The PDK used here is IHP SG13G2 with a modified .lib file: the timing, capacitance and power values were changed, while the .lef, .gds and wire RC files are unchanged. All results below are for the modified .lib, and differ from what the original PDK gives.

[src/rtl/phase_scan_controller_pkg.sv]
// Shared types and constants for the phase shifter scan controller.
// Holds the FSM state encoding and the step normalisation helper.
package phase_scan_controller_pkg;

    localparam int PHASE_W   = 5;
    localparam int PHASE_MOD = 32;
    // One extra bit so offset + step never wraps before it is compared with the span.
    localparam int OFFSET_W  = $clog2(PHASE_MOD) + 1;

    typedef logic [PHASE_W-1:0] phase_t;

    typedef enum logic [2:0] {
        ST_IDLE   = 3'd0,
        ST_APPLY  = 3'd1,
        ST_SETTLE = 3'd2,
        ST_DWELL  = 3'd3,
        ST_EVAL   = 3'd4,
        ST_FINISH = 3'd5
    } scan_state_e;

    function automatic phase_t norm_step(input logic [2:0] step);
        return (step == 3'd0) ? phase_t'(1) : phase_t'(step);
    endfunction

endpackage

[src/rtl/phase_scan_controller_if.sv]
// Control/status bundle between software-facing registers, the hit source
// and the phase scan controller.
interface phase_scan_controller_if
    import phase_scan_controller_pkg::*;
#(
    parameter int DWELL_W  = 8,
    parameter int SETTLE_W = 4
);

    logic                modeScan;
    logic                startScan;
    phase_t              manualDelay;
    phase_t              manualWidth;
    phase_t              scanStart;
    phase_t              scanStop;
    logic [2:0]          scanStep;
    logic [SETTLE_W-1:0] settleCycles;
    logic [DWELL_W-1:0]  dwellCycles;
    logic                hitIn;

    phase_t              clockDelay;
    phase_t              pulseWidth;
    logic                busy;
    logic                done;
    phase_t              bestDelay;
    logic [DWELL_W-1:0]  bestCount;

    modport master (
        output modeScan, startScan, manualDelay, manualWidth, scanStart,
               scanStop, scanStep, settleCycles, dwellCycles, hitIn,
        input  clockDelay, pulseWidth, busy, done, bestDelay, bestCount
    );

    modport slave (
        input  modeScan, startScan, manualDelay, manualWidth, scanStart,
               scanStop, scanStep, settleCycles, dwellCycles, hitIn,
        output clockDelay, pulseWidth, busy, done, bestDelay, bestCount
    );

endinterface

[src/rtl/phase_hit_counter.sv]
// Saturating hit counter: synchronous clear has priority over enable,
// and the count sticks at all-ones instead of wrapping.
module phase_hit_counter #(
    parameter int WIDTH = 8
) (
    input  logic             clk40,
    input  logic             reset,
    input  logic             clr,
    input  logic             en,
    output logic [WIDTH-1:0] count
);

    logic [WIDTH-1:0] count_q, count_d;

    always_comb begin
        count_d = count_q;
        if (clr) begin
            count_d = '0;
        end else if (en && (count_q != {WIDTH{1'b1}})) begin
            count_d = count_q + WIDTH'(1);
        end
    end

    always_ff @(posedge clk40 or posedge reset) begin
        if (reset) begin
            count_q <= '0;
        end else begin
            count_q <= count_d;
        end
    end

    assign count = count_q;

endmodule

[src/rtl/phase_scan_controller.sv]
// Drives one phase shifter channel: forwards manual settings, or sweeps
// clockDelay over a window, counts hits per point and applies the best one.
module phase_scan_controller
    import phase_scan_controller_pkg::*;
#(
    parameter int DWELL_W  = 8,
    parameter int SETTLE_W = 4
) (
    input logic                    clk40,
    input logic                    reset,
    phase_scan_controller_if.slave bus
);

    scan_state_e         state_q, state_d;
    logic                start_prev_q, start_prev_d;
    logic                armed_q, armed_d;
    phase_t              cur_q, cur_d;
    logic [OFFSET_W-1:0] offset_q, offset_d;
    phase_t              span_q, span_d;
    logic [SETTLE_W-1:0] settle_cnt_q, settle_cnt_d;
    logic [DWELL_W-1:0]  dwell_cnt_q, dwell_cnt_d;
    phase_t              clock_delay_q, clock_delay_d;
    phase_t              pulse_width_q, pulse_width_d;
    logic                busy_q, busy_d;
    logic                done_q, done_d;
    phase_t              best_delay_q, best_delay_d;
    logic [DWELL_W-1:0]  best_count_q, best_count_d;

    logic                hit_clr;
    logic                hit_en;
    logic [DWELL_W-1:0]  hit_count;
    logic                start_rise;
    phase_t              step;
    logic [OFFSET_W-1:0] offset_next;
    logic [DWELL_W-1:0]  dwell_load;

    phase_hit_counter #(
        .WIDTH (DWELL_W)
    ) u_hit_counter (
        .clk40 (clk40),
        .reset (reset),
        .clr   (hit_clr),
        .en    (hit_en),
        .count (hit_count)
    );

    // armed_q blocks a startScan level that was already high across reset
    // from looking like a fresh rising edge.
    assign start_rise  = bus.startScan && !start_prev_q && armed_q;
    assign step        = norm_step(bus.scanStep);
    assign offset_next = offset_q + OFFSET_W'(step);
    assign dwell_load  = (bus.dwellCycles == '0) ? DWELL_W'(1) : bus.dwellCycles;

    always_comb begin
        // NOTE: every signal written here gets a default first, so no path
        // through the case can leave one unassigned and infer a latch.
        state_d       = state_q;
        start_prev_d  = bus.startScan;
        armed_d       = armed_q || !bus.startScan;
        cur_d         = cur_q;
        offset_d      = offset_q;
        span_d        = span_q;
        settle_cnt_d  = settle_cnt_q;
        dwell_cnt_d   = dwell_cnt_q;
        clock_delay_d = clock_delay_q;
        pulse_width_d = pulse_width_q;
        busy_d        = busy_q;
        done_d        = 1'b0;
        best_delay_d  = best_delay_q;
        best_count_d  = best_count_q;
        hit_clr       = 1'b0;
        hit_en        = 1'b0;

        unique case (state_q)
            ST_IDLE: begin
                if (!bus.modeScan) begin
                    clock_delay_d = bus.manualDelay;
                    pulse_width_d = bus.manualWidth;
                end else if (start_rise) begin
                    state_d      = ST_APPLY;
                    cur_d        = bus.scanStart;
                    offset_d     = '0;
                    span_d       = bus.scanStop - bus.scanStart;
                    best_count_d = '0;
                    best_delay_d = bus.scanStart;
                    busy_d       = 1'b1;
                end
            end

            ST_APPLY: begin
                clock_delay_d = cur_q;
                pulse_width_d = bus.manualWidth;
                settle_cnt_d  = bus.settleCycles;
                dwell_cnt_d   = dwell_load;
                hit_clr       = 1'b1;
                state_d       = (bus.settleCycles == '0) ? ST_DWELL : ST_SETTLE;
            end

            ST_SETTLE: begin
                if (settle_cnt_q <= SETTLE_W'(1)) begin
                    state_d = ST_DWELL;
                end else begin
                    settle_cnt_d = settle_cnt_q - SETTLE_W'(1);
                end
            end

            ST_DWELL: begin
                hit_en = bus.hitIn;
                if (dwell_cnt_q <= DWELL_W'(1)) begin
                    state_d = ST_EVAL;
                end else begin
                    dwell_cnt_d = dwell_cnt_q - DWELL_W'(1);
                end
            end

            ST_EVAL: begin
                // Strict compare: on a tie the earlier point stays best.
                if (hit_count > best_count_q) begin
                    best_count_d = hit_count;
                    best_delay_d = cur_q;
                end
                if (offset_next > OFFSET_W'(span_q)) begin
                    state_d       = ST_FINISH;
                    busy_d        = 1'b0;
                    done_d        = 1'b1;
                    clock_delay_d = best_delay_d;
                    pulse_width_d = bus.manualWidth;
                end else begin
                    state_d  = ST_APPLY;
                    offset_d = offset_next;
                    cur_d    = cur_q + step;
                end
            end

            ST_FINISH: begin
                state_d = ST_IDLE;
            end

            default: begin
                state_d = ST_IDLE;
                busy_d  = 1'b0;
            end
        endcase

        // Dropping modeScan abandons the scan from any active state.
        if ((state_q != ST_IDLE) && !bus.modeScan) begin
            state_d       = ST_IDLE;
            busy_d        = 1'b0;
            done_d        = 1'b0;
            clock_delay_d = bus.manualDelay;
            pulse_width_d = bus.manualWidth;
        end
    end

    always_ff @(posedge clk40 or posedge reset) begin
        // NOTE: non-blocking assignments only here, so every flop samples
        // the pre-edge value of every other flop regardless of order.
        if (reset) begin
            state_q       <= ST_IDLE;
            start_prev_q  <= 1'b0;
            armed_q       <= 1'b0;
            cur_q         <= '0;
            offset_q      <= '0;
            span_q        <= '0;
            settle_cnt_q  <= '0;
            dwell_cnt_q   <= '0;
            clock_delay_q <= '0;
            pulse_width_q <= '0;
            busy_q        <= 1'b0;
            done_q        <= 1'b0;
            best_delay_q  <= '0;
            best_count_q  <= '0;
        end else begin
            state_q       <= state_d;
            start_prev_q  <= start_prev_d;
            armed_q       <= armed_d;
            cur_q         <= cur_d;
            offset_q      <= offset_d;
            span_q        <= span_d;
            settle_cnt_q  <= settle_cnt_d;
            dwell_cnt_q   <= dwell_cnt_d;
            clock_delay_q <= clock_delay_d;
            pulse_width_q <= pulse_width_d;
            busy_q        <= busy_d;
            done_q        <= done_d;
            best_delay_q  <= best_delay_d;
            best_count_q  <= best_count_d;
        end
    end

    assign bus.clockDelay = clock_delay_q;
    assign bus.pulseWidth = pulse_width_q;
    assign bus.busy       = busy_q;
    assign bus.done       = done_q;
    assign bus.bestDelay  = best_delay_q;
    assign bus.bestCount  = best_count_q;

endmodule

[src/flat_wrapper.sv]
// flat-port wrapper written by rule: the top's interface ports become plain ports
module phase_scan_controller_flat import phase_scan_controller_pkg::*;
#(
    parameter int DWELL_W  = 8,
    parameter int SETTLE_W = 4
)
  (clk40, reset, bus_modeScan, bus_startScan, bus_manualDelay, bus_manualWidth, bus_scanStart, bus_scanStop, bus_scanStep, bus_settleCycles, bus_dwellCycles, bus_hitIn, bus_clockDelay, bus_pulseWidth, bus_busy, bus_done, bus_bestDelay, bus_bestCount);
  phase_scan_controller_if #(.DWELL_W(DWELL_W), .SETTLE_W(SETTLE_W)) bus_i ();
  input logic clk40;
  input logic reset;
  input wire logic [$bits(bus_i.modeScan)-1:0] bus_modeScan;
  input wire logic [$bits(bus_i.startScan)-1:0] bus_startScan;
  input wire logic [$bits(bus_i.manualDelay)-1:0] bus_manualDelay;
  input wire logic [$bits(bus_i.manualWidth)-1:0] bus_manualWidth;
  input wire logic [$bits(bus_i.scanStart)-1:0] bus_scanStart;
  input wire logic [$bits(bus_i.scanStop)-1:0] bus_scanStop;
  input wire logic [$bits(bus_i.scanStep)-1:0] bus_scanStep;
  input wire logic [$bits(bus_i.settleCycles)-1:0] bus_settleCycles;
  input wire logic [$bits(bus_i.dwellCycles)-1:0] bus_dwellCycles;
  input wire logic [$bits(bus_i.hitIn)-1:0] bus_hitIn;
  output wire logic [$bits(bus_i.clockDelay)-1:0] bus_clockDelay;
  output wire logic [$bits(bus_i.pulseWidth)-1:0] bus_pulseWidth;
  output wire logic [$bits(bus_i.busy)-1:0] bus_busy;
  output wire logic [$bits(bus_i.done)-1:0] bus_done;
  output wire logic [$bits(bus_i.bestDelay)-1:0] bus_bestDelay;
  output wire logic [$bits(bus_i.bestCount)-1:0] bus_bestCount;
  assign bus_i.modeScan = bus_modeScan;
  assign bus_i.startScan = bus_startScan;
  assign bus_i.manualDelay = bus_manualDelay;
  assign bus_i.manualWidth = bus_manualWidth;
  assign bus_i.scanStart = bus_scanStart;
  assign bus_i.scanStop = bus_scanStop;
  assign bus_i.scanStep = bus_scanStep;
  assign bus_i.settleCycles = bus_settleCycles;
  assign bus_i.dwellCycles = bus_dwellCycles;
  assign bus_i.hitIn = bus_hitIn;
  assign bus_clockDelay = bus_i.clockDelay;
  assign bus_pulseWidth = bus_i.pulseWidth;
  assign bus_busy = bus_i.busy;
  assign bus_done = bus_i.done;
  assign bus_bestDelay = bus_i.bestDelay;
  assign bus_bestCount = bus_i.bestCount;
  phase_scan_controller #(.DWELL_W(DWELL_W), .SETTLE_W(SETTLE_W)) u_core (.clk40(clk40), .reset(reset), .bus(bus_i));
endmodule
[config.mk]
export PLATFORM = ihp-sg13g2
export DESIGN_NAME = phase_scan_controller_flat
export DESIGN_NICKNAME = d
export VERILOG_FILES = /design/src/rtl/phase_scan_controller_pkg.sv /design/src/rtl/phase_scan_controller_if.sv /design/src/rtl/phase_hit_counter.sv /design/src/rtl/phase_scan_controller.sv /design/src/flat_wrapper.sv
export SDC_FILE = /design/constraint.sdc
export NUM_CORES = 1
export LEC_CHECK = 0
export BUFFER_PORTS_ARGS = -buffer_cell sg13g2_buf_1
export CAP_MARGIN = 5
export CORE_ASPECT_RATIO = 0.9
export CORE_MARGIN = 20
export CORE_UTILIZATION = 59
export CTS_CLUSTER_DIAMETER = 120
export CTS_CLUSTER_SIZE = 7
export DETAILED_ROUTE_END_ITERATION = 7
export GPL_TIMING_DRIVEN = 1
export LIB_FILES = /design/modified/sg13g2_stdcell_typ_1p20V_25C.lib
export PLACE_DENSITY = 0.83
export SETUP_SLACK_MARGIN = 0.02
export SYNTH_ARGS = -nofsm -noshare
export SYNTH_HDL_FRONTEND = slang
export SYNTH_SLANG_ARGS = --single-unit
export TNS_END_PERCENT = 1
[constraint.sdc]
create_clock -name clk40 -period 2.1 [get_ports clk40]
set_clock_uncertainty 0.2 [all_clocks]
set_input_delay 0.21 -clock clk40 [delete_from_list [all_inputs] [get_ports clk40]]
set_output_delay 0.21 -clock clk40 [all_outputs]
set_load 0.02 [all_outputs]
[ihp-sg13g2_excerpts/config.mk]
# Excerpt of ihp-sg13g2/config.mk
# The design's config.mk overrides what is set with ?=.
export DONT_USE_CELLS += \
sg13g2_lgcp_1 \
sg13g2_sighold \
sg13g2_slgcp_1 \
sg13g2_dfrbp_2
export IO_PLACER_V ?= Metal2
export IO_PLACER_H ?= Metal3
export MIN_ROUTING_LAYER    ?= Metal2
export MAX_ROUTING_LAYER    ?= Metal5
[ihp-sg13g2_excerpts/tech.lef]
# Excerpt of ihp-sg13g2/lef/sg13g2_tech.lef
LAYER Metal1
  TYPE ROUTING ;
  DIRECTION HORIZONTAL ;
  PITCH 0.42 ;
  WIDTH 0.16 ;
END Metal1
LAYER Metal2
  TYPE ROUTING ;
  DIRECTION VERTICAL ;
  PITCH 0.48 ;
  WIDTH 0.20 ;
END Metal2
LAYER Metal3
  TYPE ROUTING ;
  DIRECTION HORIZONTAL ;
  PITCH 0.42 ;
  WIDTH 0.20 ;
END Metal3
LAYER Metal4
  TYPE ROUTING ;
  DIRECTION VERTICAL ;
  PITCH 0.48 ;
  WIDTH 0.20 ;
END Metal4
LAYER Metal5
  TYPE ROUTING ;
  DIRECTION HORIZONTAL ;
  PITCH 0.42 ;
  WIDTH 0.20 ;
END Metal5
# Excerpt of ihp-sg13g2/lef/sg13g2_stdcell.lef
SITE CoreSite
  CLASS CORE ;
  SIZE 0.48 BY 3.78 ;
END CoreSite
[ihp-sg13g2_excerpts/setRC.tcl]
# Excerpt of ihp-sg13g2/setRC.tcl
# kohm/um and pF/um, for estimates until the routed wires are extracted.
set_layer_rc -layer Metal2 -resistance 2.53519E-03 -capacitance 1.69121E-04
set_layer_rc -layer Metal3 -resistance 1.54329E-03 -capacitance 1.82832E-04
set_layer_rc -layer Metal4 -resistance 6.31424E-04 -capacitance 1.66454E-04
set_layer_rc -layer Metal5 -resistance 6.84051E-04 -capacitance 8.57431E-05
set_wire_rc -signal -resistance 2.07259E-03 -capacitance 1.73072E-04
set_wire_rc -clock -resistance 2.48603E-03 -capacitance 1.44812E-04
[ihp-sg13g2_excerpts/modified/cells.lib]
/* Modified .lib (not the original IHP SG13G2 values) */
/* An excerpt, not the whole library; the values are the modified ones that the flow read. Cells:
   for some kinds of gate, the type with the most instances after synthesis of the first run. Some
   cells of the worst setup path after synthesis of the first run are included. Some of that path's
   arcs have their delay table, with only the index points near the path's slews and loads. Where
   several tables fit an arc's edges, the slowest sets its delay; tables that set no delay on this
   path are left out. Further tables are examples, with their first few index points only.
   Everything else is left out. */
/* /design/modified/sg13g2_stdcell_typ_1p20V_25C.lib (modified) */
library (sg13g2_stdcell_typ_1p20V_25C) {
  delay_model : table_lookup;
  capacitive_load_unit (1,pf);
  leakage_power_unit : "1pW";
  time_unit : "1ns";
  voltage_unit : "1V";
  input_threshold_pct_fall : 50;
  input_threshold_pct_rise : 50;
  nom_voltage : 1.2;
  output_threshold_pct_fall : 50;
  output_threshold_pct_rise : 50;
  slew_lower_threshold_pct_fall : 20;
  slew_lower_threshold_pct_rise : 20;
  slew_upper_threshold_pct_fall : 80;
  slew_upper_threshold_pct_rise : 80;
  power_lut_template (POWER_7x7ds1) {
    variable_1 : input_transition_time;
    variable_2 : total_output_net_capacitance;
  }
  lu_table_template (TIMING_DELAY_7x7ds1) {
    variable_1 : input_net_transition;
    variable_2 : total_output_net_capacitance;
  }
  power_lut_template (passive_POWER_7x1ds1) {
    variable_1 : input_transition_time;
  }
  cell (sg13g2_a21oi_1) {
    area : 9.072;
    cell_leakage_power : 133.938;
    pin (Y) {
      direction : "output";
      function : "!((A1*A2)+B1)";
    }
    pin (A1) {
      direction : "input";
      capacitance : 0.00235086;
      rise_capacitance : 0.00232902;
      fall_capacitance : 0.0023727;
    }
    pin (A2) {
      direction : "input";
      capacitance : 0.0023786;
      rise_capacitance : 0.00241474;
      fall_capacitance : 0.00234246;
    }
    pin (B1) {
      direction : "input";
      capacitance : 0.00224507;
      rise_capacitance : 0.00230006;
      fall_capacitance : 0.00219008;
    }
  }
  cell (sg13g2_a22oi_1) {
    area : 10.8486;
    pin (Y) {
      direction : "output";
      function : "!((A1*A2)+(B1*B2))";
      timing () {
        related_pin : "A2";
        timing_sense : negative_unate;
        timing_type : combinational;
        when : "(A1 * B1)";
        cell_rise (TIMING_DELAY_7x7ds1) {
          index_1 ("0.0186, 0.0966");
          index_2 ("0.001, 0.0234, 0.039");
          values ( \
            "0.0583218, 0.182561, 0.26756", \
            "0.0868653, 0.214653, 0.300177" \
          );
        }
      }
    }
    pin (A1) {
      direction : "input";
      capacitance : 0.00242082;
      rise_capacitance : 0.00240284;
      fall_capacitance : 0.00243879;
    }
    pin (A2) {
      direction : "input";
      capacitance : 0.00241464;
      rise_capacitance : 0.00245471;
      fall_capacitance : 0.00237458;
    }
    pin (B1) {
      direction : "input";
      capacitance : 0.00236954;
      rise_capacitance : 0.00247654;
      fall_capacitance : 0.00226255;
    }
    pin (B2) {
      direction : "input";
      capacitance : 0.002352;
      rise_capacitance : 0.00240146;
      fall_capacitance : 0.00230256;
    }
  }
  cell (sg13g2_and2_1) {
    area : 9.072;
    cell_leakage_power : 301.366;
    pin (X) {
      direction : "output";
      function : "(A*B)";
      timing () {
        related_pin : "A";
        timing_sense : positive_unate;
        timing_type : combinational;
        cell_rise (TIMING_DELAY_7x7ds1) {
          index_1 ("0.0186, 0.0966, 0.174");
          index_2 ("0.001, 0.0234, 0.039");
          values ( \
            "0.0609937, 0.124275, 0.164482", \
            "0.0906082, 0.154785, 0.194922", \
            "0.110042, 0.174979, 0.215324" \
          );
        }
      }
    }
    pin (A) {
      direction : "input";
      capacitance : 0.0022883;
      rise_capacitance : 0.00228993;
      fall_capacitance : 0.00228667;
    }
    pin (B) {
      direction : "input";
      capacitance : 0.00228251;
      rise_capacitance : 0.00233055;
      fall_capacitance : 0.00223447;
    }
  }
  cell (sg13g2_buf_1) {
    area : 7.2576;
    cell_leakage_power : 238.285;
    pin (X) {
      direction : "output";
      function : "A";
    }
    pin (A) {
      direction : "input";
      capacitance : 0.00151647;
      rise_capacitance : 0.00153613;
      fall_capacitance : 0.00149681;
    }
  }
  cell (sg13g2_buf_4) {
    area : 14.5152;
    pin (X) {
      direction : "output";
      function : "A";
      timing () {
        related_pin : "A";
        timing_sense : positive_unate;
        timing_type : combinational;
        cell_rise (TIMING_DELAY_7x7ds1) {
          index_1 ("0.0186, 0.0966, 0.174");
          index_2 ("0.001, 0.0936");
          values ( \
            "0.0573988, 0.118642", \
            "0.0911752, 0.153377", \
            "0.115076, 0.179281" \
          );
        }
      }
    }
    pin (A) {
      direction : "input";
      capacitance : 0.00248044;
      rise_capacitance : 0.00258566;
      fall_capacitance : 0.00237522;
    }
  }
  cell (sg13g2_dfrbpq_1) {
    area : 48.9888;
    cell_leakage_power : 740.248;
    pin (Q) {
      direction : "output";
      function : "IQ";
      timing () {
        related_pin : "CLK";
        timing_sense : non_unate;
        timing_type : rising_edge;
        cell_rise (TIMING_DELAY_7x7ds1) {
          index_1 ("0.0186, 0.0966, 0.174");
          index_2 ("0.001, 0.0234, 0.039");
          values ( \
            "0.132865, 0.188323, 0.225141", \
            "0.164801, 0.220747, 0.257664", \
            "0.186619, 0.242462, 0.27937" \
          );
        }
      }
    }
    pin (CLK) {
      direction : "input";
      capacitance : 0.00238192;
      rise_capacitance : 0.00255364;
      fall_capacitance : 0.00218159;
      internal_power () {
        rise_power (passive_POWER_7x1ds1) {
          index_1 ("0.0186, 0.0966");
          values ( \
            "0.0106049, 0.0102341" \
          );
        }
      }
    }
    pin (D) {
      direction : "input";
      capacitance : 0.00122087;
      rise_capacitance : 0.0012122;
      fall_capacitance : 0.00122956;
    }
    pin (RESET_B) {
      direction : "input";
      capacitance : 0.00437453;
      rise_capacitance : 0.00438307;
      fall_capacitance : 0.00436741;
    }
    ff (IQ,IQN) {
      clear : "RESET_B'";
      clocked_on : "CLK";
      next_state : "D";
    }
  }
  cell (sg13g2_inv_1) {
    area : 5.4432;
    cell_leakage_power : 92.6147;
    pin (Y) {
      direction : "output";
      function : "!(A)";
      timing () {
        related_pin : "A";
        timing_sense : negative_unate;
        timing_type : combinational;
        cell_rise (TIMING_DELAY_7x7ds1) {
          index_1 ("0.0186, 0.0966, 0.174");
          index_2 ("0.001, 0.0234, 0.039");
          values ( \
            "0.0255002, 0.105272, 0.15889", \
            "0.0493934, 0.15795, 0.213704", \
            "0.0613295, 0.199677, 0.261934" \
          );
        }
      }
    }
    pin (A) {
      direction : "input";
      capacitance : 0.00252336;
      rise_capacitance : 0.0025689;
      fall_capacitance : 0.00247782;
    }
  }
  cell (sg13g2_mux2_1) {
    area : 18.144;
    cell_leakage_power : 470.507;
    pin (X) {
      direction : "output";
      function : "(!S*A0)+(S*A1)";
      timing () {
        related_pin : "S";
        timing_sense : negative_unate;
        timing_type : combinational;
        when : "(A0 * !A1)";
        cell_rise (TIMING_DELAY_7x7ds1) {
          index_1 ("0.0186, 0.0966");
          index_2 ("0.001, 0.0234");
          values ( \
            "0.162942, 0.260574", \
            "0.209897, 0.307675" \
          );
        }
      }
      internal_power () {
        related_pin : "S";
        rise_power (POWER_7x7ds1) {
          index_1 ("0.0186, 0.0966");
          index_2 ("0.001, 0.0234, 0.039");
          values ( \
            "0.00835063, 0.00870078, 0.00872608", \
            "0.0082666, 0.00859899, 0.00865272" \
          );
        }
      }
    }
    pin (A0) {
      direction : "input";
      capacitance : 0.00266933;
      rise_capacitance : 0.00271009;
      fall_capacitance : 0.00262856;
    }
    pin (A1) {
      direction : "input";
      capacitance : 0.00276923;
      rise_capacitance : 0.00280982;
      fall_capacitance : 0.00272863;
    }
    pin (S) {
      direction : "input";
      capacitance : 0.0048483;
      rise_capacitance : 0.00489273;
      fall_capacitance : 0.00480387;
    }
  }
  cell (sg13g2_nand2_1) {
    area : 7.2576;
    cell_leakage_power : 118.619;
    pin (Y) {
      direction : "output";
      function : "!(A*B)";
      timing () {
        related_pin : "B";
        timing_sense : negative_unate;
        timing_type : combinational;
        cell_fall (TIMING_DELAY_7x7ds1) {
          index_1 ("0.0186, 0.0966, 0.174");
          index_2 ("0.001, 0.0234");
          values ( \
            "0.0357621, 0.130739", \
            "0.0608883, 0.168361", \
            "0.0754506, 0.200286" \
          );
        }
      }
    }
    pin (A) {
      direction : "input";
      capacitance : 0.00236646;
      rise_capacitance : 0.00240066;
      fall_capacitance : 0.00233226;
    }
    pin (B) {
      direction : "input";
      capacitance : 0.00244206;
      rise_capacitance : 0.00253874;
      fall_capacitance : 0.00234536;
    }
  }
  cell (sg13g2_nor2_1) {
    area : 7.2576;
    cell_leakage_power : 129.361;
    pin (Y) {
      direction : "output";
      function : "!(A+B)";
      timing () {
        related_pin : "A";
        timing_sense : negative_unate;
        timing_type : combinational;
        cell_rise (TIMING_DELAY_7x7ds1) {
          index_1 ("0.0186, 0.0966");
          index_2 ("0.001, 0.0234");
          values ( \
            "0.0327194, 0.134875", \
            "0.0511763, 0.159151" \
          );
        }
      }
    }
    pin (A) {
      direction : "input";
      capacitance : 0.00249336;
      rise_capacitance : 0.00246999;
      fall_capacitance : 0.00251673;
    }
    pin (B) {
      direction : "input";
      capacitance : 0.00239363;
      rise_capacitance : 0.00245407;
      fall_capacitance : 0.00233318;
    }
  }
  cell (sg13g2_o21ai_1) {
    area : 9.072;
    cell_leakage_power : 177.296;
    pin (Y) {
      direction : "output";
      function : "!((A1+A2)*B1)";
      timing () {
        related_pin : "A1";
        timing_sense : negative_unate;
        timing_type : combinational;
        cell_rise (TIMING_DELAY_7x7ds1) {
          index_1 ("0.0186, 0.0966, 0.174");
          index_2 ("0.001, 0.0234, 0.039");
          values ( \
            "0.0909044, 0.304133, 0.450138", \
            "0.129674, 0.348204, 0.494594", \
            "0.154882, 0.38592, 0.532847" \
          );
        }
      }
      internal_power () {
        related_pin : "B1";
        rise_power (POWER_7x7ds1) {
          index_1 ("0.0186, 0.0966");
          index_2 ("0.001, 0.0234, 0.039");
          values ( \
            "0.001519, 0.00197964, 0.0019728", \
            "0.00138144, 0.00176794, 0.00180289" \
          );
        }
      }
    }
    pin (A1) {
      direction : "input";
      capacitance : 0.00316926;
      rise_capacitance : 0.00325633;
      fall_capacitance : 0.00308218;
    }
    pin (A2) {
      direction : "input";
      capacitance : 0.00314016;
      rise_capacitance : 0.00331589;
      fall_capacitance : 0.00296444;
    }
    pin (B1) {
      direction : "input";
      capacitance : 0.00301705;
      rise_capacitance : 0.00310164;
      fall_capacitance : 0.00293246;
    }
  }
  cell (sg13g2_or2_1) {
    area : 9.072;
    pin (X) {
      direction : "output";
      function : "(A+B)";
      timing () {
        related_pin : "B";
        timing_sense : positive_unate;
        timing_type : combinational;
        cell_fall (TIMING_DELAY_7x7ds1) {
          index_1 ("0.0966, 0.174");
          index_2 ("0.001, 0.0234");
          values ( \
            "0.0884827, 0.137716", \
            "0.105484, 0.155853" \
          );
        }
      }
    }
    pin (A) {
      direction : "input";
      capacitance : 0.00202437;
      rise_capacitance : 0.00201663;
      fall_capacitance : 0.00203212;
    }
    pin (B) {
      direction : "input";
      capacitance : 0.00188364;
      rise_capacitance : 0.00192615;
      fall_capacitance : 0.00184112;
    }
  }
  cell (sg13g2_or4_1) {
    area : 14.5152;
    cell_leakage_power : 137.761;
    pin (X) {
      direction : "output";
      function : "(A+B+C+D)";
    }
    pin (A) {
      direction : "input";
      capacitance : 0.00212204;
      rise_capacitance : 0.00213284;
      fall_capacitance : 0.00211124;
    }
    pin (B) {
      direction : "input";
      capacitance : 0.00204766;
      rise_capacitance : 0.00207645;
      fall_capacitance : 0.00201889;
    }
    pin (C) {
      direction : "input";
      capacitance : 0.0020208;
      rise_capacitance : 0.0020626;
      fall_capacitance : 0.001979;
    }
    pin (D) {
      direction : "input";
      capacitance : 0.00195348;
      rise_capacitance : 0.00203899;
      fall_capacitance : 0.00186797;
    }
  }
  cell (sg13g2_xnor2_1) {
    area : 14.5152;
    cell_leakage_power : 294.098;
    pin (Y) {
      direction : "output";
      function : "!(A^B)";
      timing () {
        related_pin : "A";
        timing_sense : non_unate;
        timing_type : combinational;
        cell_rise (TIMING_DELAY_7x7ds1) {
          index_1 ("0.0186, 0.0966");
          index_2 ("0.001, 0.0234, 0.039");
          values ( \
            "0.0533082, 0.182687, 0.27082", \
            "0.080299, 0.214211, 0.302701" \
          );
        }
      }
    }
    pin (A) {
      direction : "input";
      capacitance : 0.00562179;
      rise_capacitance : 0.00565498;
      fall_capacitance : 0.0055886;
    }
    pin (B) {
      direction : "input";
      capacitance : 0.00508831;
      rise_capacitance : 0.00510961;
      fall_capacitance : 0.00506701;
    }
  }
}
(results with the modified .lib)
Word-level counts from Yosys, hierarchy flattened:

Index checks and enable logic that the tools add are counted.

* bits in writable memories: 0
* memories kept: 0
* word-level logic and storage cells: 120
* ROM bits: 0
* bits of input ports: 40
* latch bits: 0
* output and inout port bits: 25
* flip-flop bits (word level): 66

* order comparisons: 4
* $add $sub $neg: 6
* div/mod/pow operators: 0
* bitwise logic cells: 0
* equal/unequal tests: 19
* shifts and indexed selects: 0
* multiplexer cells: 48
* multipliers: 0
* reductions and logical operators: 28

Operators by type and width (number)
* 2-to-1 mux 8 bit: 7
* 2-to-1 mux 5 bit: 10
* one-hot mux 8 bit (2 select lines): 2
* one-hot mux 5 bit (3 select lines): 2
* 2-to-1 mux 3 bit: 7
* one-hot mux 5 bit (2 select lines): 2
* 2-to-1 mux 6 bit: 3
* AND reduction 4 bit: 4
* one-hot mux 3 bit (5 select lines): 1
* != test 3 x 1 -> 1 bit, second input constant: 4
* one-hot mux 6 bit (2 select lines): 1
* 2-to-1 mux 1 bit: 10
* AND reduction 3 bit: 3
* adder 8 x 1 -> 8 bit, second input constant: 1
* greater-than comparator 8 bit: 1
* less-or-equal comparator 8 x 1 -> 1 bit, second input constant: 1
* zero test 8 bit: 1
* != test 2 bit, second input constant: 4
* != test 8 bit, second input constant: 1
* one-hot mux 4 bit (2 select lines): 1
* nonzero test 2 bit: 4
* subtractor 8 x 1 -> 8 bit, second input constant: 1
* adder 6 x 5 -> 6 bit: 1
* equality test 3 x 2 -> 1 bit, second input constant: 2
* 20 further kinds: 31

Logic depth before layout (Yosys ltp):

Gate-level depths: netlist of the first run.

* word-level depth: 7
* gate-level depth with buffers: 14
* mapped depth without buffers: 9

Modules after synthesis:

Synthesis of the first run repeated with hierarchy kept, for this count alone.

* cells, all modules: 570
* area total of the unflattened synthesis: 8126.0 µm²

By module, submodules not included
* phase_scan_controller: cells each 526, sequential area each 2841.4 µm², instances 1, area each 7396.6 µm²
* phase_hit_counter: cells each 44, sequential area each 391.9 µm², instances 1, area each 729.4 µm²

Worst setup path before layout of the first run:

OpenSTA, ideal clock, no wires.

* path kind: input-to-reg
* start: input port bus_scanStep[1]
* end: register u_core.clock_delay_q[0] (netlist: u_core.bus.clockDelay[0])
* data arrival time: 1.639 ns
* required time: 1.796 ns
* cell stages on the path: 12
* path buffers: 3
* path slack: 0.157 ns
* library setup time: 0.104 ns
* cells stage by stage: o21ai_1 nand2_1 a22oi_1 buf_4 mux2_1 o21ai_1 o21ai_1 or2_1 buf_8 a21o_2 buf_16 mux2_1

* cells in the longest elaborated chain, start to end: 6

RTL lines
* from (decl): RTL line flat_wrapper.sv:17 `input wire logic [$bits(bus_i.scanStep)-1:0] bus_scanStep;`
* zero test 3 bit: RTL line phase_scan_controller_pkg.sv:22 `return (step == 3'd0) ? phase_t'(1) : phase_t'(step);`
* 2-to-1 mux 3 bit *: RTL line phase_scan_controller_pkg.sv:22
* adder 6 x 5 -> 6 bit *: RTL line phase_scan_controller.sv:51 `assign offset_next = offset_q + OFFSET_W'(step);`
* greater-than comparator 6 x 5 -> 1 bit *: RTL line phase_scan_controller.sv:122 `if (offset_next > OFFSET_W'(span_q)) begin`
* != test 3 x 1 -> 1 bit (no source line) *
* AND reduction 3 bit (no source line) *
* to (signal assigned): RTL line phase_scan_controller.sv:182 `clock_delay_q <= clock_delay_d;`
* to (decl): RTL line phase_scan_controller.sv:22 `phase_t clock_delay_q, clock_delay_d;`

Mark *: on every way between the ends. The rest lies on a longest branch, timed or not.
A chain may end at the register's enable or synchronous reset.

Worst setup path after layout of the first run:

* start: register u_core.offset_q[1]
* end: register u_core.clock_delay_q[1] (netlist: u_core.bus.clockDelay[1])

* cells in the longest elaborated chain, start to end: 4

RTL lines
* from (decl): RTL line phase_scan_controller.sv:18 `logic [OFFSET_W-1:0] offset_q, offset_d;`
* from (signal assigned): RTL line phase_scan_controller.sv:178 `offset_q <= offset_d;`
* adder 6 x 5 -> 6 bit: RTL line phase_scan_controller.sv:51
* greater-than comparator 6 x 5 -> 1 bit: RTL line phase_scan_controller.sv:122
* != test 3 x 1 -> 1 bit (no source line)
* AND reduction 3 bit (no source line)

Every way passes these cells.

Use of the excerpt's cells after synthesis of the first run:

Cells by type
* dfrbpq_1: number 66, area 3233.3 µm²
* o21ai_1: number 59, area 535.2 µm²
* nor2_1: number 54, area 391.9 µm²
* nand2_1: number 47, area 341.1 µm²
* buf_1: number 35, area 254.0 µm²
* inv_1: number 33, area 179.6 µm²
* a21oi_1: number 29, area 263.1 µm²
* mux2_1: number 25, area 453.6 µm²
* a22oi_1: number 20, area 217.0 µm²
* xnor2_1: number 17, area 246.8 µm²
* and2_1: number 10, area 90.7 µm²
* buf_4: number 6, area 87.1 µm²
* or4_1: number 4, area 58.1 µm²
* or2_1: number 4, area 36.3 µm²
* other types (21): number 123, area 1529.5 µm²
* all cells: number 532, area 7917.3 µm²

Slew, load and delay along the worst setup path after synthesis of the first run:

OpenSTA, ideal clock, no wires.

* path kind: input-to-reg
* arrival at the input port: 0.2100 ns

Arc by arc
* o21ai_1: arc A1 -> Y, transitions fall -> rise, slew at the input 0.0000 ns, output load 0.0072 pF, cell delay 0.1401 ns
* nand2_1: arc B -> Y, transitions rise -> fall, slew at the input 0.1444 ns, output load 0.0024 pF, cell delay 0.0771 ns
* a22oi_1: arc A2 -> Y, transitions fall -> rise, slew at the input 0.0422 ns, output load 0.0026 pF, cell delay 0.0758 ns
* buf_4: arc A -> X, transitions rise -> rise, slew at the input 0.0606 ns, output load 0.0151 pF, cell delay 0.0850 ns
* mux2_1: arc S -> X, transitions rise -> fall, slew at the input 0.0277 ns, output load 0.0031 pF, cell delay 0.2096 ns
* o21ai_1: arc A1 -> Y, transitions fall -> rise, slew at the input 0.0500 ns, output load 0.0056 pF, cell delay 0.1502 ns
* o21ai_1: arc A1 -> Y, transitions rise -> fall, slew at the input 0.1284 ns, output load 0.0098 pF, cell delay 0.1670 ns
* or2_1: arc B -> X, transitions fall -> fall, slew at the input 0.1173 ns, output load 0.0056 pF, cell delay 0.1033 ns
* buf_8: arc A -> X, transitions fall -> fall, slew at the input 0.0283 ns, output load 0.0248 pF, cell delay 0.0616 ns
* a21o_2: arc A1 -> X, transitions fall -> fall, slew at the input 0.0204 ns, output load 0.0112 pF, cell delay 0.1272 ns
* buf_16: arc A -> X, transitions fall -> fall, slew at the input 0.0408 ns, output load 0.0480 pF, cell delay 0.0665 ns
* mux2_1: arc S -> X, transitions fall -> rise, slew at the input 0.0208 ns, output load 0.0012 pF, cell delay 0.1652 ns

* data arrival time: 1.6387 ns
* required time: 1.7961 ns
* path slack: 0.1574 ns

(results with the modified .lib)
==> results of run 1 <==
-- worst max-delay path, delay by kind of cell (launching register included) --
family	cells	cell delay [ps]
compound gates	5	690
simple gates	3	290
buf+inv	3	210
flops	1	210
mux	1	230
-- what timing repair did --
item,4_1_cts,5_1_grt
setup endpoints to repair,0,18
setup buffers,0,3
gates resized for setup,0,1
hold buffers,11,0
endpoints found under the hold margin,12,0
-- cell usage after synthesis --
master / instances
dfrbpq_1: 66
o21ai_1: 59
nor2_1: 54
nand2_1: 47
buf_1: 35
inv_1: 33
a21oi_1: 29
mux2_1: 25
a22oi_1: 20
nand2b_1: 17
xnor2_1: 17
nor3_1: 15
a21o_1: 14
nand3_1: 12
a221oi_1: 10
and2_1: 10
nor4_1: 10
xor2_1: 9
buf_4: 6
buf_8: 6
nor2b_1: 6
and3_1: 5
nand3b_1: 4
or2_1: 4
or4_1: 4
nand4_1: 3
or3_2: 3
buf_16: 2
a21o_2: 1
buf_2: 1
inv_2: 1
mux2_2: 1
or2_2: 1
or3_1: 1
or4_2: 1
-- cell type report --
type,instances,share of cell area
clock buffers,17,0.0443
clock inverters,14,0.00862
inverters,34,0.0211
multi-input cells,382,0.444
flip-flops and latches,66,0.366
repair buffers,127,0.116
-- kinds of logic after synthesis --
| kind of cell | share of synthesized area |
|---|---|
| compound gates | 0.171 |
| xor+xnor | 0.0477 |
| buf+inv | 0.0972 |
| flops | 0.408 |
| mux | 0.0598 |
| simple gates | 0.216 |
-- registers in the layout, summed over array words and instances (netlist names) --
name and cells:
u_core.state_q 3, u_core.cur_q 5, u_core.armed_q 1, u_core.offset_q 6, u_core.settle_cnt_q 4, u_core.start_prev_q 1
u_core.bus.clockDelay 5, u_core.bus.bestDelay 5, u_core.bus.bestCount 8, u_core.u_hit_counter.count 8, u_core.bus.pulseWidth 5, u_core.bus.done 1
u_core.dwell_cnt_q 8, u_core.bus.busy 1, u_core.span_q 5
-- power groups by stage --
stage	Sequential, uW	Clock [uW]	Combinational (uW)
CTS	2300	861	1190
finish	2310	853	1220
global route	2340	917	1340
global placement	2290	0	1120
floorplan	2270	0	944
detailed placement	2310	0	1160
-- layer usage --
layer / track usage / routed length [microns] / vias to the layer above
Metal2: 0.242 / 8500 / 1879
Metal3: 0.138 / 6880 / 130
Metal5: 0 / 0 / -
Metal1: - / - / 2072
Metal4: 0.00174 / 642 / 0
-- worst max-delay path by stage --
stage	to	slack [ps]	cells after the start
3_3_place_gp	u_core.bus.pulseWidth[1]	100	11
4_1_cts	u_core.bus.clockDelay[3]	110	11
6_report	u_core.bus.clockDelay[1]	170	12
3_5_place_dp	u_core.bus.clockDelay[0]	20	12
2_1_floorplan	u_core.bus.clockDelay[0]	160	12
5_1_grt	u_core.bus.pulseWidth[1]	20	12
-- metrics by stage --
| stage | setup WS (ps) | std cells |
|---|---|---|
| CTS | 110 | 637 |
| finish | 171 | 640 |
| global placement | 97.7 | 595 |
| detailed placement | 19.7 | 595 |
| floorplan | 157 | 532 |
| global route | 16.4 | 640 |
==> metrics, run 1 <==
design area 0.00884 sq mm; largest net degree at the start of global routing 17; fin crit period 1930 ps; Via density 6.38; Int Pwr 3150 uW; failing checks max-fanout violations; worst-path cell chain o21ai_1, buf_1, buf_1, a21o_1, and3_1, a221oi_1, nor4_2, o21ai_1, or2_1, a21o_2, buf_1, mux2_1; Worst-Margin Slew ~340 ps; hold depth 3; Longest Clk Path Bufs 2; Peak VDD IR roughly 0.0042 V; CP max FO 6; number of DRC markers in iteration 0 ~290; syn nets about 570; max-fanout violation count 1; number of buffers created by CTS 17; Final Util 0.685; leakage power 0.611 uW; status finished with violations; std cell rows 28; Hold Path End u_core.dwell_cnt_q[2]; multi-input gate area in the final layout roughly 0.004 sq mm; Post-Route Setup TNS 0 ps; Area Growth Syn to Fin 11.7%; sequential-to-total area share from yosys stat 0.408; Worst setup SP type register; final wirelength between 15 and 20 mm; Fin. Hold Viols 0; HPWL Detailed approximately 12 mm; P_sw 1220 uW; layout cell share with drive strength beyond 1 0.0453; CTS tree built; Worst Path Required around 2000 ps; Routed Antenna Nets 0; hold_sp bus_dwellCycles[2]; Pre-antenna DRT Iters 4; Root Driver buf_4; Hold Crit Class input port to register; vias in the first global route 4,007; Layout fillers 633; post-synth top area share 0.408; Combinational Power Share 0.278; total track usage 0.0918; initial antenna violation count 0; most frequent cells in the layout 113 x buf_1, 66 x dfrbpq_1, 59 x o21ai_1, 54 x nor2_1; Power Dens Cells just under 500 mW/mm^2; register area 0.00323 sq mm; # DRC 0; die area 0.0243 sq mm; max-cap violations 0; clock latency on the worst-skew pair between 200 and 250 ps; number of placed I/O pins 65; first-pass GRT wire length roughly 25 mm; Core Region between 0.01 and 0.015 sq mm; DR WL/cell 25.0 microns; CP Launch Point u_core.offset_q[1]; Peak Freq ~520 MHz; Die Width approximately 160 microns; slack of the worst reg-to-reg path between 150 and 200 ps; synth top area cells dfrbpq_1 41%, o21ai_1 6.8%, mux2_1 5.7%; ratio of final minimum period to clock period 0.918; Die Y ~150 microns; Area after DPL around 0.0082 sq mm; Synth Instances between 500 and 600; synthesized area roughly 0.0079 sq mm; Pins Over Slew Limit 0; CP endpoint kind register; Final setup viols 0; Yosys reg bits 66; total power 4370 uW; buffers added on ports 64; routability cong. 0.553; Vias between 4,000 and 5,000; area leader, netlist dfrbpq_1; Well Taps 0; Max transition margin 0.864; Crit Reg-Reg Endpoint u_core.bus.clockDelay[1]; total grt overflow 0; RSZ-0062 raised after global routing no; post-synthesis area per instance roughly 15 sq um; tightest hold margin 18.3 ps; Crit-path slowest cell mux2_1; Crit Path Class register to register; Sequential Power Share 0.527; Synth Warn # 1; crit path DAT between 1500 and 2000 ps; Initial Utilization 0.614; max incr delay on CP approximately 230 ps; H-tree depth 4; Final nets 668; clk sinks 66; RR Startpoint u_core.offset_q[1]; synth unique cells 35; Reg clk slew, reported paths 20 ps; ant diodes 0; FF-to-FF path depth 12; Sw Share 0.279; commonest non-fill, non-tap cell in the layout buf_1; Most common cell on crit path buf_1; Clock Power Share 0.195
(Power assumes the default switching activity.)
==> inputs of run 2 (changes only) <==
--- a/config.mk
+++ b/config.mk
@@ -5,6 +5,7 @@
 export SDC_FILE = /design/constraint.sdc
 export NUM_CORES = 1
 export LEC_CHECK = 0
+export ABC_AREA = 1
 export BUFFER_PORTS_ARGS = -buffer_cell sg13g2_buf_1
 export CAP_MARGIN = 5
 export CORE_ASPECT_RATIO = 0.9
(results with the modified .lib)
==> run 2 against run 1 <==
Against the previous run:
- the flow still finishes with violations (max-fanout violations)
- synthesized cell count rose by 8.8%
- synthesized area fell by 0.99%
- clock power fell by 0.9%
- register-to-register slack improved by 360 ps
- cell area fell by 0.99%
==> metrics, run 2 <==
Post-Route Setup TNS 0 ps (unchanged); Peak Freq 639 MHz (+23%); Die Width 162 microns (-0.37%); H-tree depth 4 (unchanged); buffers added on ports 64 (unchanged); Synth Warn # 1 (unchanged); Worst-Margin Slew 250 ps (-90.5 ps); layout cell share with drive strength beyond 1 0.138 (+0.0924); syn nets 619 (+8.2%); # DRC 0 (unchanged); Reg clk slew, reported paths 20 ps (about the same); Inst Count DP 649 (+9.1%); slack of the worst reg-to-reg path 530 ps (+360 ps); Hold Crit Class input port to register; largest family of logic cells by synthesized area simple AND/OR/NAND/NOR gates; Pins Over Slew Limit 0 (unchanged); CP top delay family simple AND/OR/NAND/NOR gates; largest net degree at the start of global routing 17 (unchanged); routability cong. 0.518 (-6.4%); xor-xnor portion of the synthesized cell area 0.0185 (-0.0292); Most common cell on crit path nor2_2; post-synth top area share 0.412 (+0.00403); most frequent cells in the layout 105 x nor2_1, 100 x inv_1, 90 x buf_1, 66 x dfrbpq_1, 60 x nor3_1; top post-synthesis cells by count 105 x nor2_1, 86 x inv_1, 66 x dfrbpq_1, 60 x nor3_1, 49 x a21oi_1; Clock Power Share 0.171 (-0.024); CTS tree built; ant diodes 0 (unchanged); Non-Filler Instances 690 (+7.8%); max-cap violations 0 (unchanged); total grt overflow 0 (unchanged); Root Driver buf_4; clk sinks 66 (unchanged); Layout fillers 644 (+1.7%); Peak VDD IR 0.00603 V (+43%); complex-gate fraction of the synthesized area 0.104 (-0.0672); Worst Path Required 2030 ps (about the same); Final Util 0.684 (-0.00137); initial antenna violation count 0 (unchanged); Core Region 0.0128 sq mm (-0.79%); P_sw 1500 uW (+23%); Fin. Hold Viols 0 (unchanged); simple-gate share of the synthesized area 0.347 (+0.131); mux contribution to synthesized area 0 (-0.0598); synthesized area 0.00784 sq mm (-0.99%); std cell rows 28 (unchanged); Routed Antenna Nets 0 (unchanged); Power Dens Cells 564 mW/mm^2 (+14%); tightest hold margin 21.8 ps (+3.49 ps); register area 0.00323 sq mm (unchanged); synth unique cells 31 (-11%); vias in the first global route 3,948 (-1.5%); total track usage 0.0856 (-0.00628); Crit Path Class register to register; post-synthesis area per instance 13.5 sq um (-9.0%); CP max FO 8 (+2); Crit-path slowest cell buf_1; multi-input gate area in the final layout 0.00368 sq mm (-6.3%); final wirelength 14.7 mm (-8.0%); number of placed I/O pins 65 (unchanged); Yosys reg bits 66 (unchanged); CP endpoint kind register; first-pass GRT wire length 23.9 mm (-5.4%); Combinational Power Share 0.343 (+0.065); synth top area cells dfrbpq_1 41%, nor2_1 9.7%, nor3_1 6.9%; Int Pwr 3440 uW (+9.0%); max incr delay on CP 170 ps (-60 ps); Max transition margin 0.900 (+0.0361); Longest Clk Path Bufs 2 (unchanged); Area Growth Syn to Fin 11.7% (about the same); Final nets 718 (+7.5%); RSZ-0062 raised after global routing no; Resized cells post-CTS 0 (unchanged); Sw Share 0.303 (+0.0245); Die Y 149 microns (-0.36%); Pre-antenna DRT Iters 5 (+1); area leader, netlist dfrbpq_1; Well Taps 0 (unchanged); total power 4930 uW (+13%); Main synth FF type dfrbpq_1; Sequential Power Share 0.486 (-0.041); clock latency on the worst-skew pair 230 ps (about the same); number of buffers created by CTS 17 (unchanged); die area 0.0241 sq mm (-0.73%); Buffers & Inverters on Critical Path 1 (-2); status finished with violations; Initial Utilization 0.612 (-0.00122); Via density 5.78 (-9.3%); HPWL Detailed 11.8 mm (-5.4%); fin crit period 1570 ps (-363 ps); worst-path cell chain and2_1, nor2_1, nor2b_2, nor2_2, nor3_2, nor2_2, nor2b_1, nand2b_1, nor2b_2, nor2_2, nor2_2, buf_1, nor2_2, nor2_2; Vias 3,990 (-2.2%); number of DRC markers in iteration 0 381 (+33%); sequential-to-total area share from yosys stat 0.412 (+0.00403); crit path DAT 1490 ps (-360 ps); failing checks max-fanout violations; Worst setup SP type register; most frequent cell after synthesis nor2_1; DR WL/cell 21.4 microns (-15%); commonest non-fill, non-tap cell in the layout nor2_1; Final setup viols 0 (unchanged); leakage power 0.599 uW (-2.1%); ratio of final minimum period to clock period 0.745 (-0.173); max-fanout violation count 1 (unchanged); Synth Instances 579 (+8.8%)
## run 2: area by class of cell
type                    instances  area share
multi-input cells             396       0.420
flip-flops and latches         66       0.369
inverters                      94      0.0605
clock buffers                  17      0.0448
repair buffers                103      0.0964
clock inverters                14     0.00870
## run 2: logic make-up (layout without fill, tap and decap cells)
kind of cell	count (synthesis)	in the layout
flops	66	66
compound gates	84	84
simple gates	302	302
xor+xnor	10	10
buf+inv	117	228
## run 2: stage by stage
| step | cell area (sq um) | setup slack [ps] |
|---|---|---|
| after floorplan | 7840 | 317 |
| after global placement | 8120 | 512 |
| after detailed placement | 8120 | 410 |
| after CTS | 8750 | 561 |
| after global routing | 8750 | 425 |
| final | 8750 | 535 |
## run 2: layer usage
layer / global-route usage / wire (microns) / vias to the layer above
Metal5: 0 / 23 / -
Metal1: - / - / 2101
Metal4: 0 / 645 / 2
Metal2: 0.233 / 8100 / 1778
Metal3: 0.124 / 5980 / 109
## run 2: repair_timing
item                                   CTS  global route
hold buffers                            10             0
setup buffers                            0             0
endpoints found under the hold margin   11             0
## run 2: power groups by stage
| stage | combinational [uW] | clock [uW] | sequential, uW |
|---|---|---|---|
| after floorplan | 1310 | 0 | 2400 |
| after global placement | 1590 | 0 | 2390 |
| after detailed placement | 1660 | 0 | 2400 |
| after CTS | 1680 | 865 | 2390 |
| after global routing | 1870 | 917 | 2430 |
| final | 1690 | 845 | 2400 |
## run 2: worst min-delay path, delay by kind of cell
kind                   cells  cell delay (ps)
AO/OA/AOI/OAI              1               60
XOR/XNOR                   1               80
buffers and inverters      1               80
## run 2: final timing paths
path                       cells past startpoint                startpoint                       end
min                                            3          bus_scanStart[0]          u_core.span_q[0]
min reg2reg                                    2  u_core.bus.pulseWidth[2]  u_core.bus.pulseWidth[2]
max                                           14        u_core.offset_q[2]           u_core.cur_q[2]
max reg2reg                                   14        u_core.offset_q[2]           u_core.cur_q[2]
min in group asynchronous                      2                     reset   u_core.bus.bestCount[0]
max in group asynchronous                      5                     reset          u_core.span_q[1]
==> inputs of run 3 (changes only) <==
==> constraint.sdc (replaced) <==
create_clock -name clk40 -period 1.55 [get_ports clk40]
set_clock_uncertainty 0.2 [all_clocks]
set_input_delay 0.155 -clock clk40 [delete_from_list [all_inputs] [get_ports clk40]]
set_output_delay 0.155 -clock clk40 [all_outputs]
set_load 0.02 [all_outputs]
(results with the modified .lib)
==> run 3 against run 2 <==
Against the previous run:
- the run still ends with max-fanout violations unresolved
- wire length is 12% higher
- flip-flop and latch count stayed put
- cell area is 6.1% higher
- global-route usage is 0.70 points higher
- setup slack worse by 470 ps
- register-to-register slack worse by 470 ps
- combinational power is 46% higher
- critical path depth is 2 higher
- clock power is 38% higher
==> metrics, run 3 (synthesis gave the netlist of run 2 again) <==
CTS tree built; total track usage 0.0926 (+0.00705); Power Dens Cells 741 mW/mm^2 (+32%); Worst-Margin Slew 230 ps (-20.1 ps); WP depth 16 (+2); final wirelength 16.5 mm (+12%); Core Region 0.0128 sq mm (unchanged); Peak VDD IR 0.0117 V (+94%); DR WL/cell 22.6 microns (+5.8%); commonest non-fill, non-tap cell in the layout buf_1; most frequent cells in the layout 106 x buf_1, 100 x nor2_1, 96 x inv_1, 66 x dfrbpq_1, 56 x nor3_1; Fin. Hold Viols 0 (unchanged); Final nets 756 (+5.3%); Worst setup SP type register; Hold Crit Class input port to register; slack of the worst reg-to-reg path 70 ps (-470 ps); max-cap violations 0 (unchanged); number of buffers created by CTS 17 (unchanged); Die Width 162 microns (unchanged); max incr delay on CP 200 ps (+30 ps); Crit Path Class register to register; crit path DAT 1410 ps (-80 ps); Die Y 149 microns (unchanged); Int Pwr 4750 uW (+38%); clock latency on the worst-skew pair 230 ps (about the same); Metal3 Wirelength 6.29 mm (+5.3%); design area 0.00928 sq mm (+6.1%); Metal4 wire len 1.20 mm (+87%); first-pass GRT wire length 25.6 mm (+7.3%); Reg clk slew, reported paths 20 ps (about the same); Longest Clk Path Bufs 2 (unchanged); CP endpoint u_core.bus.clockDelay[1]; routability cong. 0.525 (+1.3%); P_sw 2140 uW (+43%); ant diodes 0 (unchanged); initial antenna violation count 0 (unchanged); Area Growth Syn to Fin 18.4%; Area after DPL 0.00817 sq mm (+0.58%); Crit-path slowest cell dfrbpq_1; Combinational Power Share 0.358 (+0.015); FF-to-FF path depth 16 (+2); layout cell share with drive strength beyond 1 0.162 (+0.0244); std cell rows 28 (unchanged); CP Launch Point u_core.u_hit_counter.count[7]; Well Taps 0 (unchanged); ratio of final minimum period to clock period 0.958 (+0.213); Pins Over Slew Limit 0 (unchanged); RSZ-0062 raised after global routing yes; CP max FO 5 (-3); Clock Power Share 0.169 (-0.002); total power 6880 uW (+40%); largest net degree at the start of global routing 17 (unchanged); number of placed I/O pins 65 (unchanged); Buffers & Inverters on Critical Path 3 (+2); HPWL Detailed 12.4 mm (+5.3%); Pre-antenna DRT Iters 5 (unchanged); Max transition margin 0.908 (+0.00802); RR Startpoint u_core.u_hit_counter.count[7]; Most common cell on crit path nor2_1; Sequential Power Share 0.473 (-0.013); number of DRC markers in iteration 0 430 (+13%); WL Metal2 8.96 mm (+11%); H-tree depth 4 (unchanged); max-fanout violation count 1 (unchanged); Vias 4,361 (+9.3%); clk sinks 66 (unchanged); vias in the first global route 4,088 (+3.5%); Final setup viols 0 (unchanged); leakage power 0.539 uW (-9.9%); Crit Reg-Reg Endpoint u_core.bus.clockDelay[1]; # DRC 0 (unchanged); Peak Freq 673 MHz (+5.4%); Sw Share 0.310 (+0.00707); worst-path cell chain nor2_1, nor3_2, inv_1, nor2b_1, nand2_2, nor3_2, nor2_2, buf_1, nor2_1, nor3_1, nor2_1, nor2_1, nor2_1, inv_1, nor3_1, nor2_1; CP top delay family simple AND/OR/NAND/NOR gates; tightest hold margin 14.7 ps (-7.10 ps); total grt overflow 0 (unchanged); buffers added on ports 64 (unchanged); CP endpoint kind register; Routed Antenna Nets 0 (unchanged); Worst Path Required 1480 ps (-550 ps); Root Driver buf_4; fin crit period 1480 ps (-80.3 ps); Post-Route Setup TNS 0 ps (unchanged); status finished with violations; failing checks max-fanout violations; die area 0.0241 sq mm (unchanged); Initial Utilization 0.612 (unchanged); Via density 5.99 (+3.6%)
==> run 3: power groups by stage <==
stage | Clock (uW) | Sequential (uW) | Combinational (uW)
6_report | 1170 | 3260 | 2460
5_1_grt | 1250 | 3300 | 2710
4_1_cts | 1180 | 3250 | 2350
3_5_place_dp | 0 | 3260 | 2290
3_3_place_gp | 0 | 3230 | 2180
2_1_floorplan | 0 | 3250 | 1780
==> run 3: layer usage <==
layer   share of wire  global-route usage
Metal4          0.073             0.00348
Metal3           0.38               0.124
Metal2           0.54               0.261
Metal5        0.00073                   0
==> run 3: metrics by stage <==
stage                     utilization  std cells  worst slack (ps)
after CTS                       0.710        715              15.8
after floorplan                     -        579               255
final                           0.725        728              65.2
after global placement          0.638        655              87.2
after detailed placement        0.638        655             -2.73
after global routing            0.725        728             -71.8
==> run 3: tightest hold or removal path, stage by stage <==
cell and delay [ps]:
buf_1 50, xor2_1 80, xnor2_1 70, a21oi_1 50
==> run 3: how the worst min path moves through the flow <==
stage / from / to / slack, ps / depth (start not counted)
final: bus_scanStop[4] / u_core.span_q[4] / 10 / 4
after global routing: bus_scanStop[4] / u_core.span_q[4] / 10 / 4
after CTS: bus_scanStop[4] / u_core.span_q[4] / 2 / 4
after detailed placement: u_core.bus.pulseWidth[2] / u_core.bus.pulseWidth[2] / 30 / 2
after global placement: u_core.bus.pulseWidth[4] / u_core.bus.pulseWidth[4] / 30 / 2
after floorplan: bus_startScan / u_core.start_prev_q / -20 / 0
==> run 3: area by class of cell <==
type	count	area, sq um
repair buffers	141	1290
flip-flops and latches	66	3230
fillers	628	3520
clock buffers	17	392
inverters	94	541
clock inverters	14	76.2
multi-input cells	396	3750
==> run 3: what timing repair did <==
action | in CTS | in global routing
setup buffers | 2 | 13
endpoints found under the setup margin | 2 | 42
resized for setup | 0 | 23
pin swaps | 2 | 5
hold endpoints to repair | 29 | 0
hold buffers | 27 | 0
